**config.mk**
```make
export PLATFORM = ihp-sg13g2
export DESIGN_NAME = psram_rx_deser_flat
export DESIGN_NICKNAME = d
export VERILOG_FILES = /design/src/rtl/psram_rx_deser_if.sv /design/src/rtl/psram_rx_deser.sv /design/src/flat_wrapper.sv
export SDC_FILE = /design/constraint.sdc
export NUM_CORES = 1
export LEC_CHECK = 0
export BUFFER_PORTS_ARGS = -buffer_cell sg13g2_buf_4
export CAP_MARGIN = 20
export CORE_ASPECT_RATIO = 0.8
export CORE_UTILIZATION = 50
export DETAILED_ROUTE_END_ITERATION = 10
export PLACE_DENSITY = 0.72
export SYNTH_ARGS = -nofsm -noshare
export SYNTH_HDL_FRONTEND = slang
export SYNTH_SLANG_ARGS = --single-unit
```
**constraint.sdc**
```tcl
create_clock -name clk_i -period 1.3 [get_ports clk_i]
set_input_delay 0.065 -clock clk_i [delete_from_list [all_inputs] [get_ports clk_i]]
set_output_delay 0.065 -clock clk_i [all_outputs]
set_load 0.02 [all_outputs]
```
**src/rtl/psram_rx_deser_if.sv**
```systemverilog
// Word-side handshake bundle of the PSRAM read deserializer.
// The master drives valid/data/be/last; the slave drives ready.
interface psram_rx_deser_if;
    logic        valid;
    logic        ready;
    logic [63:0] data;
    logic [7:0]  be;
    logic        last;

    modport master (output valid, data, be, last, input ready);
    modport slave  (input valid, data, be, last, output ready);
endinterface

```
**src/rtl/psram_rx_deser.sv**
```systemverilog
// PSRAM read-data deserializer: packs strobed bytes little-endian into 64-bit words,
// buffers them in a small FIFO and offers them over a valid/ready handshake.
//
//  state | meaning
//  IDLE  | no burst in progress; samples and last are ignored
//  RECV  | burst active; bytes accumulate in the shadow register
module psram_rx_deser #(
    parameter int FIFO_DEPTH = 4
) (
    input  logic                          clk_i,
    input  logic                          rst_i,
    input  logic                          en_i,
    input  logic                          start_i,
    input  logic                          sample_i,
    input  logic [7:0]                    io_in_i,
    input  logic                          last_i,
    psram_rx_deser_if.master              rx,
    output logic [$clog2(FIFO_DEPTH):0]   cnt_o,
    output logic                          busy_o,
    output logic                          ovf_o,
    input  logic                          clr_ovf_i
);
    localparam int AW = $clog2(FIFO_DEPTH);
    localparam logic [AW:0] DEPTH_C = FIFO_DEPTH[AW:0];

    typedef enum logic {IDLE, RECV} state_t;

    state_t      state;
    logic [63:0] shadow;
    logic [7:0]  be_acc;
    logic [2:0]  idx;

    logic        in_recv, restart, active, smp, full_word, flush, push;
    logic [63:0] base_data, nxt_data;
    logic [7:0]  base_be, nxt_be;
    logic [2:0]  base_idx;

    logic [72:0]   mem [FIFO_DEPTH];
    logic [AW-1:0] wr_ptr, rd_ptr;
    logic          pop, push_ok, drop;

    // last_i outranks start_i, so a coincident start neither clears nor opens a burst
    always_comb begin
        in_recv   = (state == RECV);
        restart   = en_i & start_i & ~last_i;
        active    = en_i & (in_recv | restart);
        smp       = active & sample_i;
        flush     = en_i & last_i & in_recv;
        base_data = restart ? 64'd0 : shadow;
        base_be   = restart ? 8'd0  : be_acc;
        base_idx  = restart ? 3'd0  : idx;
        nxt_data  = base_data;
        nxt_be    = base_be;
        for (int k = 0; k < 8; k++) begin
            if (smp && base_idx == 3'(k)) begin
                nxt_data[8*k +: 8] = io_in_i;
                nxt_be[k]          = 1'b1;
            end
        end
        full_word = smp & (base_idx == 3'd7);
        push      = full_word | flush;
    end

    always_ff @(posedge clk_i) begin
        if (rst_i) begin
            state  <= IDLE;
            busy_o <= 1'b0;
            shadow <= '0;
            be_acc <= '0;
            idx    <= '0;
        end else begin
            if (flush) begin
                state  <= IDLE;
                busy_o <= 1'b0;
            end else if (restart) begin
                state  <= RECV;
                busy_o <= 1'b1;
            end
            if (push) begin
                shadow <= '0;
                be_acc <= '0;
                idx    <= '0;
            end else if (smp) begin
                shadow <= nxt_data;
                be_acc <= nxt_be;
                idx    <= base_idx + 3'd1;
            end else if (restart) begin
                shadow <= '0;
                be_acc <= '0;
                idx    <= '0;
            end
        end
    end

    // A pop in the same cycle frees the slot a full FIFO would otherwise refuse
    always_comb begin
        pop     = rx.valid & rx.ready;
        push_ok = push & ((cnt_o < DEPTH_C) | pop);
        drop    = push & ~push_ok;
    end

    always_ff @(posedge clk_i) begin
        if (push_ok)
            mem[wr_ptr] <= {flush, nxt_be, nxt_data};
    end

    always_ff @(posedge clk_i) begin
        if (rst_i) begin
            wr_ptr <= '0;
            rd_ptr <= '0;
            cnt_o  <= '0;
            ovf_o  <= 1'b0;
        end else begin
            if (push_ok) wr_ptr <= wr_ptr + 1'b1;
            if (pop)     rd_ptr <= rd_ptr + 1'b1;
            case ({push_ok, pop})
                2'b10:   cnt_o <= cnt_o + 1'b1;
                2'b01:   cnt_o <= cnt_o - 1'b1;
                default: cnt_o <= cnt_o;
            endcase
            if (drop)           ovf_o <= 1'b1;
            else if (clr_ovf_i) ovf_o <= 1'b0;
        end
    end

    // Head fields read as zero when empty so stale entries never leak out
    always_comb begin
        rx.valid = (cnt_o != '0);
        rx.data  = rx.valid ? mem[rd_ptr][63:0]  : 64'd0;
        rx.be    = rx.valid ? mem[rd_ptr][71:64] : 8'd0;
        rx.last  = rx.valid ? mem[rd_ptr][72]    : 1'b0;
    end
endmodule

```
**src/flat_wrapper.sv**
```systemverilog
// flat-port wrapper written by rule: the top's interface ports become plain ports
module psram_rx_deser_flat 
#(
    parameter int FIFO_DEPTH = 4
)
  (clk_i, rst_i, en_i, start_i, sample_i, io_in_i, last_i, cnt_o, busy_o, ovf_o, clr_ovf_i, rx_valid, rx_data, rx_be, rx_last, rx_ready);
  psram_rx_deser_if rx_i ();
  input  logic clk_i;
  input  logic rst_i;
  input  logic en_i;
  input  logic start_i;
  input  logic sample_i;
  input  logic [7:0] io_in_i;
  input  logic last_i;
  output logic [$clog2(FIFO_DEPTH):0] cnt_o;
  output logic busy_o;
  output logic ovf_o;
  input  logic clr_ovf_i;
  output wire logic [$bits(rx_i.valid)-1:0] rx_valid;
  output wire logic [$bits(rx_i.data)-1:0] rx_data;
  output wire logic [$bits(rx_i.be)-1:0] rx_be;
  output wire logic [$bits(rx_i.last)-1:0] rx_last;
  input wire logic [$bits(rx_i.ready)-1:0] rx_ready;
  assign rx_valid = rx_i.valid;
  assign rx_data = rx_i.data;
  assign rx_be = rx_i.be;
  assign rx_last = rx_i.last;
  assign rx_i.ready = rx_ready;
  psram_rx_deser #(.FIFO_DEPTH(FIFO_DEPTH)) u_core (.clk_i(clk_i), .rst_i(rst_i), .en_i(en_i), .start_i(start_i), .sample_i(sample_i), .io_in_i(io_in_i), .last_i(last_i), .rx(rx_i), .cnt_o(cnt_o), .busy_o(busy_o), .ovf_o(ovf_o), .clr_ovf_i(clr_ovf_i));
endmodule
```
==> impl_metrics.json, run 1 <==
{
  "first_global_vias": 13750,
  "hold_violations": 0,
  "drive_above_1_share_pct": 42.39,
  "cp_cell_sequence": "and2_1 > nand4_1 > buf_2 > a221oi_1 > buf_4 > buf_16 > buf_8 > nor2_1 > a21oi_2",
  "metal2Wirelength_mm": 39.85,
  "row_count": 61,
  "start_util_pct": 50.67,
  "diodes": 0,
  "grt_overflow": 0,
  "whs_path_depth": 4,
  "drt_wl_total_mm": 71.54,
  "ys_seq_elements": 378,
  "clock_skew_ps": 6.130,
  "layout_setup_ws_ps": -191.3,
  "p_leak_nw": 1775,
  "via_count": 13610,
  "netlist_area_um2": 33980,
  "grt_max_degree": 9,
  "hold_end": "u_core.idx[1]",
  "crit_type": "reg2reg",
  "area_growth_pct": 40.14,
  "drc": 0,
  "fin_area_um2": 47620,
  "portBuffers": 94,
  "core_area_um2": 67070,
  "dieArea_um2": 87550,
  "maxSlewViolCount": 0,
  "grt_util_all_layers_pct": 9.288,
  "violations": "setup timing",
  "drv_fanout": 0,
  "reg2reg_from": "u_core.busy_o",
  "synth_top_flop_cell": "dfrbpq_1",
  "seq_area_frac_synth_pct": 54.49,
  "hold_start": "sample_i",
  "dr_wl_metal3_mm": 29.17,
  "worstRegToRegCells": 9,
  "fin_util_pct": 71.00,
  "grt_pass1_wl_mm": 97.68,
  "drt-pass1-iter-count": 5,
  "outcome": "complete, but fails checks",
  "slew_headroom_pct": 85.17,
  "tap_cells": 0,
  "antenna_found_initial": 0,
  "postRouteAntennaNets": 0,
  "drt-vias-per-instance": 5.898,
  "finalCriticalPeriod_ps": 1491,
  "yosys_warnings": 1,
  "vdd_ir_drop_max_mv": 15.99,
  "nets": 2324,
  "cts.sinks": 378,
  "cp_max_fo": 7,
  "synth.distinct_cells": 35,
  "clk_latency_ps": 280,
  "finalWeightedCongestion": 0.4747,
  "drt_iter0_drc": 841,
  "htree_num_levels": 3,
  "dr_wl_metal4_mm": 2.509,
  "r2r_end": "u_core.mem[3][14]",
  "cts_tree": "done",
  "max_slew.worst_pin.slew_ps": 371.9,
  "r2r_slack_ps": -190,
  "worst_path_max_delay_cell": "a221oi_1",
  "syn_area_per_cell_um2": 21.47,
  "powerDensity_nw_per_um2": 609.1,
  "hp-class": "in2reg",
  "die_w_um": 326.5,
  "cp.arrival_ps": 1630,
  "critPathRequiredTime_ps": 1440,
  "die_height_um": 268.2,
  "cts_root_buffer": "buf_16",
  "numCtsBuffers": 57,
  "crit_path_max_incr_delay_ps": 230,
  "wl_per_cell_um": 31.01,
  "n_fill_cell": 2568,
  "io_pins": 95,
  "maxCapViolations": 0,
  "cp-start-kind": "register",
  "synthCells": 1583,
  "place_area_um2": 38210,
  "fmax_mhz": 670.6,
  "clock_path_buffers": 3,
  "dp_hpwl_mm": 45.05,
  "end_kind": "register",
  "timing.final.crit_share_pct": 114.7,
  "path_clk_slew_ps": 30,
  "finalSetupViolations": 328,
  "rsz0062_at_grt": "yes"
}
## cell usage after synthesis (12+ instances only)
cell type,instances,area [um^2]
dfrbpq_1,378,18520
nor2_1,370,2685
a21oi_2,227,3295
a21oi_1,127,1152
and2_1,76,689.5
mux4_1,73,2781
and3_1,57,723.9
buf_1,55,399.2
buf_8,43,1014
buf_16,26,1179
buf_2,19,172.4
inv_1,17,92.53
nand2_1,16,116.1
o21ai_1,14,127.0
mux2_1,12,217.7
## how the worst max path moves through the flow
stage                  start           endpoint  slack, ps  depth (start not counted)
2_1_floorplan  u_core.busy_o  u_core.mem[2][72]          1                          8
3_3_place_gp          last_i  u_core.mem[3][13]       -100                          9
3_5_place_dp   u_core.busy_o  u_core.mem[0][54]       -120                          7
4_1_cts        u_core.idx[0]  u_core.mem[0][23]        -40                          9
5_1_grt        u_core.busy_o       u_core.ovf_o       -280                         10
6_report       u_core.busy_o  u_core.mem[3][14]       -190                          9
## cell type report
type	count	area, um^2	area share [%]
timing repair buffer	440	9794	20.57
sequential	378	18530	38.91
multi-input combinational	1036	13830	29.04
clock buffer	58	2631	5.524
tie	378	2743	5.761
inverter	17	92.53	0.1943
## where the power goes
group          internal (mW)  total, mW  switching (mW)
registers               16.8       17.1           0.348
logic                   1.06       1.94           0.881
clock network           6.49       9.96            3.47
## state kept, by name, indices dropped and copies added, names as in the netlist, named ones only
signal and flops:
u_core.rd_ptr 2, u_core.mem 292, u_core.be_acc 8, u_core.cnt_o 3, u_core.shadow 64, u_core.busy_o 1, u_core.idx 3, u_core.wr_ptr 2
u_core.ovf_o 1
## layout by cell type (no fill, tap or decap), types with 9 or more instances in the layout
cell,instances
dfrbpq_1,370
nand2_1,16
buf_1,90
o21ai_1,14
inv_1,17
buf_8,92
mux4_1,73
buf_2,31
buf_16,168
nand4_1,9
and2_1,74
buf_4,116
nand2b_1,9
nor2_1,131
a21oi_1,48
tiehi,378
a21oi_2,306
and3_1,57
nor2_2,239
## logic make-up (layout without fill, tap and decap cells)
group | Yosys count | count (layout) | synth area share (%)
muxes | 85 | 85 | 8.826
buffers and inverters | 168 | 515 | 8.751
AOI/OAI and AO/OA | 378 | 378 | 13.84
xor gates and xnor gates | 3 | 3 | 0.1281
other | 1 | 378 | 0.02136
and+or+nand+nor | 570 | 570 | 13.94
DFF | 378 | 378 | 54.49
## repair_timing
action | CTS | global route
pin swaps | 12 | 70
endpoints found under the setup margin | 380 | 427
hold buffers | 1 | 0
setup buffers | 33 | 79
endpoints found under the hold margin | 4 | 0
gates resized for setup | 244 | 438
## per-stage QoR
stage | power, mW | TNS, ps | hold slack (ps) | cells | setup WS, ps
6_report | 29.01 | -32510 | 102.4 | 2307 | -191.3
5_1_grt | 29.66 | -53290 | 79.62 | 2307 | -277.1
4_1_cts | 28.73 | -1939 | 7.587 | 2229 | -44.99
3_5_place_dp | 18.75 | -13050 | 235.2 | 2137 | -121.5
3_3_place_gp | 18.68 | -8059 | 237.1 | 2137 | -100.7
2_1_floorplan | 18.30 | 0 | 176.5 | 1960 | 1.078
## layer usage
metal	track usage, %	share of wire, %
Metal2	22.83	56
Metal3	14.97	41
Metal4	0.1021	3.5
Metal5	0	0.0084
## critical path, delay by kind of cell, from the launching register on
| family | cells | cell delay (ps) |
|---|---|---|
| flip-flops | 1 | 190 |
| buffers and inverters | 4 | 540 |
| AO/OA/AOI/OAI | 2 | 310 |
| AND/OR/NAND/NOR | 3 | 310 |
Note: power is estimated with default switching activity, not from simulation.
==> inputs of run 2 (changes only) <==
Settings changed: CORE_UTILIZATION 50 to 35, CTS_BUF_LIST set to sg13g2_buf_8, PLACE_DENSITY 0.72 to not set.
==> run 2 against run 1 <==
The flow still finishes with violations (setup timing); clock skew is 4.1 ps higher; sequential cell count unchanged; worst setup slack better by 13 ps; sequential power barely moved; first-iteration DRC count fell by 22%; count of clock-buffer cells in the layout fell by 1; power decreased by 13%; non-clock buffer count decreased by 17; via count fell by 4.7%; combinational power hardly changed; largest power group unchanged; highest routed layer is now Metal4.
==> impl_metrics.json, run 2 (same netlist as run 1, synthesis figures left out) <==
{
  "core_area_um2": 96030,
  "critPathRequiredTime_ps": 1490,
  "dieArea_um2": 120300,
  "slew_headroom_pct": 85.02,
  "power_switching_mw": 4.071,
  "layout_common_cells": "tiehi, dfrbpq_1, a21oi_2, nor2_2, buf_8",
  "grt_overflow": 0,
  "wl_per_cell_um": 29.39,
  "first_global_vias": 13630,
  "top_register": "u_core.mem",
  "n_fill_cell": 5140,
  "finalCriticalPeriod_ps": 1478,
  "clock_skew_ps": 10.19,
  "layout_setup_ws_ps": -177.8,
  "vdd_ir_drop_max_mv": 20.50,
  "worst_path_max_delay_cell": "dfrbpq_2",
  "fin_util_pct": 48.27,
  "grt_pass1_wl_mm": 98.50,
  "crit_end": "u_core.mem[2][55]",
  "hp-class": "in2reg",
  "cts_root_buffer": "buf_8",
  "nets": 2307,
  "drive_above_1_share_pct": 42.58,
  "row_count": 73,
  "crit_type": "reg2reg",
  "drt_wl_total_mm": 67.30,
  "crit_buf_inv": 6,
  "reg2reg_from": "u_core.idx[0]",
  "powerDensity_nw_per_um2": 542.0,
  "violations": "setup timing",
  "io_pins": 95,
  "cp-start-kind": "register",
  "finalSetupViolations": 271,
  "maxCapViolations": 0,
  "multi_input_area_um2": 13790,
  "dp_hpwl_mm": 46.78,
  "fmax_mhz": 676.7,
  "seq_area_um2": 18530,
  "critPathLaunch": "u_core.idx[0]",
  "dr_wl_metal4_mm": 1.101,
  "pwr-share-seq_pct": 67.9,
  "whs_path_depth": 4,
  "crit_family": "buffers and inverters",
  "metal2Wirelength_mm": 37.60,
  "drt-pass1-iter-count": 5,
  "largest_register_ffs": 292,
  "outcome": "complete, but fails checks",
  "finalSetupTns_ps": -13980,
  "p_int_mw": 21.05,
  "portBuffers": 94,
  "drc": 0,
  "crit_cells": 11,
  "cp_max_fo": 8,
  "postRouteAntennaNets": 0,
  "clkPwrFrac_pct": 24.5,
  "p_leak_nw": 3588,
  "grt_util_all_layers_pct": 6.906,
  "rsz0062_at_grt": "yes",
  "finalWeightedCongestion": 0.4577,
  "r2r_slack_ps": -180,
  "htree_num_levels": 3,
  "antenna_found_initial": 0,
  "drt_iter0_drc": 655,
  "final_common_cell": "tiehi",
  "clk_latency_ps": 310,
  "dr_wl_metal3_mm": 28.59,
  "r2r_end": "u_core.mem[2][55]",
  "via_count": 12970,
  "max_slew.worst_pin.slew_ps": 375.6,
  "path_clk_slew_ps": 30,
  "tap_cells": 0,
  "timing.final.crit_share_pct": 113.7,
  "hold_violations": 0,
  "die_height_um": 313.7,
  "numCtsBuffers": 57,
  "cp.arrival_ps": 1660,
  "cts_tree": "done",
  "cts.sinks": 378,
  "p_sw_share_pct": 16.20,
  "start_util_pct": 35.39,
  "diodes": 0,
  "comb_power_share_pct": 7.6,
  "maxSlewViolCount": 0,
  "area_growth_pct": 36.41,
  "clock_path_buffers": 3,
  "drv_fanout": 0,
  "cp_cell_sequence": "and2_1 > nand4_1 > buf_4 > buf_8 > a221oi_1 > buf_2 > buf_16 > buf_16 > buf_2 > nor2_1 > a21oi_2",
  "die_w_um": 383.4,
  "crit_path_max_incr_delay_ps": 190,
  "drt-vias-per-instance": 5.663,
  "worstRegToRegCells": 11,
  "grt_max_degree": 9,
  "reg.largest.list": "u_core.mem (292), u_core.shadow (64), u_core.be_acc (8)",
  "end_kind": "register"
}
[run 2: metal layers]
metal | up-vias | GRT usage (%) | part of all wire (%)
Metal5 | - | 0 | 0
Metal4 | 0 | 0.1091 | 1.6
Metal3 | 164 | 11.13 | 42
Metal2 | 5934 | 16.96 | 56
Metal1 | 6871 | - | -
[run 2: power groups by stage]
stage               Sequential, mW  Combinational (mW)  Clock (mW)
global placement              17.1                1.57           0
detailed placement            17.1                1.60           0
floorplan                     17.0                1.25           0
global route                  17.1                2.09        6.68
CTS                           17.0                1.71        6.27
finish                        17.0                1.91        6.16
[run 2: tightest hold or removal path, cell delays in order]
cell and delay, ps:
buf_4 80, nand3_1 50, xor2_1 70, nor2_1 50
[run 2: layout make-up]
cell class,count,share of cell area [%]
Inverter,17,0.1996
Sequential cell,378,39.98
Multi-Input combinational cell,1036,29.74
Clock inverter,1,0.03914
Timing Repair Buffer,423,21.22
Clock buffer,57,2.900
Tie cell,378,5.918
[run 2: worst min path at each step]
stage | startpoint | endpoint | slack, ps
detailed placement | rst_i | u_core.wr_ptr[0] | 230
floorplan | sample_i | u_core.idx[1] | 180
global route | clr_ovf_i | u_core.ovf_o | 20
global placement | rst_i | u_core.wr_ptr[0] | 230
finish | rx_ready | register | 40
CTS | clr_ovf_i | u_core.ovf_o | 4
[run 2: stage by stage]
| stage | cells | hold slack, ps | worst slack, ps | instance area (um^2) | power [mW] |
|---|---|---|---|---|---|
| 6_report | 2290 | 44.12 | -177.8 | 46350 | 25.12 |
| 5_1_grt | 2290 | 19.82 | -232.0 | 46350 | 25.86 |
| 4_1_cts | 2255 | 4.010 | -94.68 | 42980 | 24.97 |
| 3_5_place_dp | 2148 | 228.9 | -121.8 | 38580 | 18.74 |
| 3_3_place_gp | 2148 | 227.3 | -118.7 | 38580 | 18.69 |
| 2_1_floorplan | 1960 | 176.5 | 1.078 | 36720 | 18.30 |
[run 2: timing repair]
action	CTS	global route
pin swaps	56	55
endpoints found under the setup margin	374	440
setup buffers	50	41
hold endpoints to repair	3	0
resized for setup	296	385
hold buffers	1	0
==> inputs of run 3 (changes only) <==
Settings changed: CORE_ASPECT_RATIO 0.8 to 1.75.
==> run 3 against run 2 <==
The run still ends with setup timing unresolved; sequential share of layout area down 0.081 points; hold slack better by 17 ps; worst setup slack improved by 59 ps; maximum frequency increased by 4.2%; sequential power about the same; critical endpoint is now u_core.mem[3][8].
==> impl_metrics.json, run 3 (same netlist as run 1, synthesis figures left out) <==
{
  "outcome": "complete, but fails checks",
  "violations": "setup timing",
  "hold_end": "u_core.idx[1]",
  "vdd_ir_drop_max_mv": 7.118,
  "reg2reg_from": "u_core.busy_o",
  "drt-pass1-iter-count": 4,
  "pre_cts_ws_ps": -235.1,
  "cts_tree": "done",
  "die_height_um": 447.2,
  "nets": 2319,
  "hold_start": "sample_i",
  "crit_family": "buffers and inverters",
  "r2r_end": "u_core.mem[3][8]",
  "numCtsBuffers": 57,
  "core_area_um2": 96020,
  "dieArea_um2": 121000,
  "max_slew.worst_pin.slew_ps": 288.4,
  "finalSetupViolations": 262,
  "first_global_vias": 13720,
  "dp_hpwl_mm": 49.36,
  "crit_path_max_incr_delay_ps": 220,
  "wl_per_cell_um": 29.70,
  "finalWeightedCongestion": 0.4833,
  "postRouteAntennaNets": 0,
  "layout_setup_ws_ps": -118.9,
  "timing.final.crit_share_pct": 109.1,
  "cts_root_buffer": "buf_8",
  "antenna_found_initial": 0,
  "clock_skew_ps": 9.825,
  "hp-class": "in2reg",
  "hold_violations": 0,
  "slew_headroom_pct": 88.50,
  "top_register": "u_core.mem",
  "powerDensity_nw_per_um2": 542.0,
  "fin_area_um2": 46450,
  "r2r_slack_ps": -120,
  "clk_latency_ps": 320,
  "cp-start-kind": "register",
  "cp_max_fo": 5,
  "start_util_pct": 35.39,
  "worst_path_max_delay_cell": "a221oi_1",
  "final_common_cell": "tiehi",
  "p_total_mw": 25.17,
  "htree_num_levels": 3,
  "portBuffers": 94,
  "finalSetupTns_ps": -15080,
  "io_pins": 95,
  "grt_util_all_layers_pct": 7.153,
  "drv_fanout": 0,
  "maxSlewViolCount": 0,
  "path_clk_slew_ps": 40,
  "diodes": 0,
  "grt_overflow": 0,
  "die_w_um": 270.5,
  "row_count": 108,
  "cts.sinks": 378,
  "cp.arrival_ps": 1600,
  "drt_wl_total_mm": 68.37,
  "via_count": 13260,
  "drt-vias-per-instance": 5.758,
  "clock_path_buffers": 3,
  "holdWs_ps": 60.95,
  "area_growth_pct": 36.69,
  "maxCapViolations": 0,
  "whs_path_depth": 4,
  "crit_cells": 10,
  "n_fill_cell": 5158,
  "drc": 0,
  "cp_cell_sequence": "and2_1 > nand4_1 > buf_2 > buf_1 > a221oi_1 > buf_8 > buf_16 > buf_16 > nor2_2 > a21oi_1",
  "critPathRequiredTime_ps": 1480,
  "tap_cells": 0,
  "largest_register_ffs": 292,
  "drive_above_1_share_pct": 41.83,
  "grt_max_degree": 9,
  "worstRegToRegCells": 10,
  "grt_pass1_wl_mm": 101.1,
  "place_area_um2": 38910,
  "finalCriticalPeriod_ps": 1419,
  "reg.largest.list": "u_core.mem (292), u_core.shadow (64), u_core.be_acc (8)",
  "rsz0062_at_grt": "yes",
  "layout_common_cells": "tiehi, dfrbpq_1, a21oi_2, nor2_2, nor2_1",
  "drt_iter0_drc": 684,
  "crit_type": "reg2reg",
  "crit_top_cell": "buf_16",
  "crit_buf_inv": 5,
  "end_kind": "register",
  "p_leak_nw": 3579,
  "fmax_mhz": 704.8
}
==> run 3: cell count changes in the layout (fill, tap and decap cells not counted), sizes merged <==
cell / before / now
buf: 479 / 487
dlygate4sd3: 1 / 5
==> run 3: layer usage <==
metal   routed length, um  GRT usage [%]  vias up
Metal5                  0              0        -
Metal4               1990         0.1493        0
Metal3              25500          9.943      231
Metal2              40870          19.39     6115
Metal1                  -              -     6910
==> run 3: worst min-delay path, delay by kind of cell <==
family	cells	cell delay, ps
AO/OA/AOI/OAI	3	200
buffers and inverters	1	70
==> run 3: how the worst max path moves through the flow <==
| stage | endpoint | from |
|---|---|---|
| after floorplan | u_core.mem[2][72] | u_core.busy_o |
| after global placement | u_core.mem[2][3] | u_core.idx[0] |
| after detailed placement | u_core.mem[1][15] | u_core.busy_o |
| after CTS | u_core.mem[1][1] | u_core.busy_o |
| after global routing | u_core.mem[1][41] | u_core.busy_o |
| final | u_core.mem[3][8] | u_core.busy_o |
==> run 3: layout make-up <==
cell class	instances	area [um^2]	area share, %
flip-flops and latches	378	18530	39.89
multi-input cells	1036	13730	29.55
repair buffers	435	9994	21.52
tie cells	378	2743	5.906
clock buffers	57	1344	2.895
inverters	17	92.53	0.1992
clock inverters	1	18.14	0.03906
==> run 3: per-stage QoR <==
step	utilization [%]	instances
after floorplan	-	1960
after global placement	40.49	2167
after detailed placement	40.52	2171
after CTS	46.13	2279
after global routing	48.37	2302
final	48.37	2302
==> run 3: repair_timing <==
| action | 4_1_cts | 5_1_grt |
|---|---|---|
| pin swaps | 43 | 35 |
| endpoints found under the hold margin | 6 | 3 |
| resized for setup | 409 | 236 |
| cloned | 0 | 0 |
| hold buffers | 3 | 2 |
| setup buffers | 48 | 24 |
| setup endpoints to repair | 350 | 438 |
==> run 3: power by group <==
part           internal (mW)  total, mW  switching [mW]
clock                   3.25       6.16            2.91
combinational           1.08       1.96           0.879
sequential              16.7       17.1           0.331
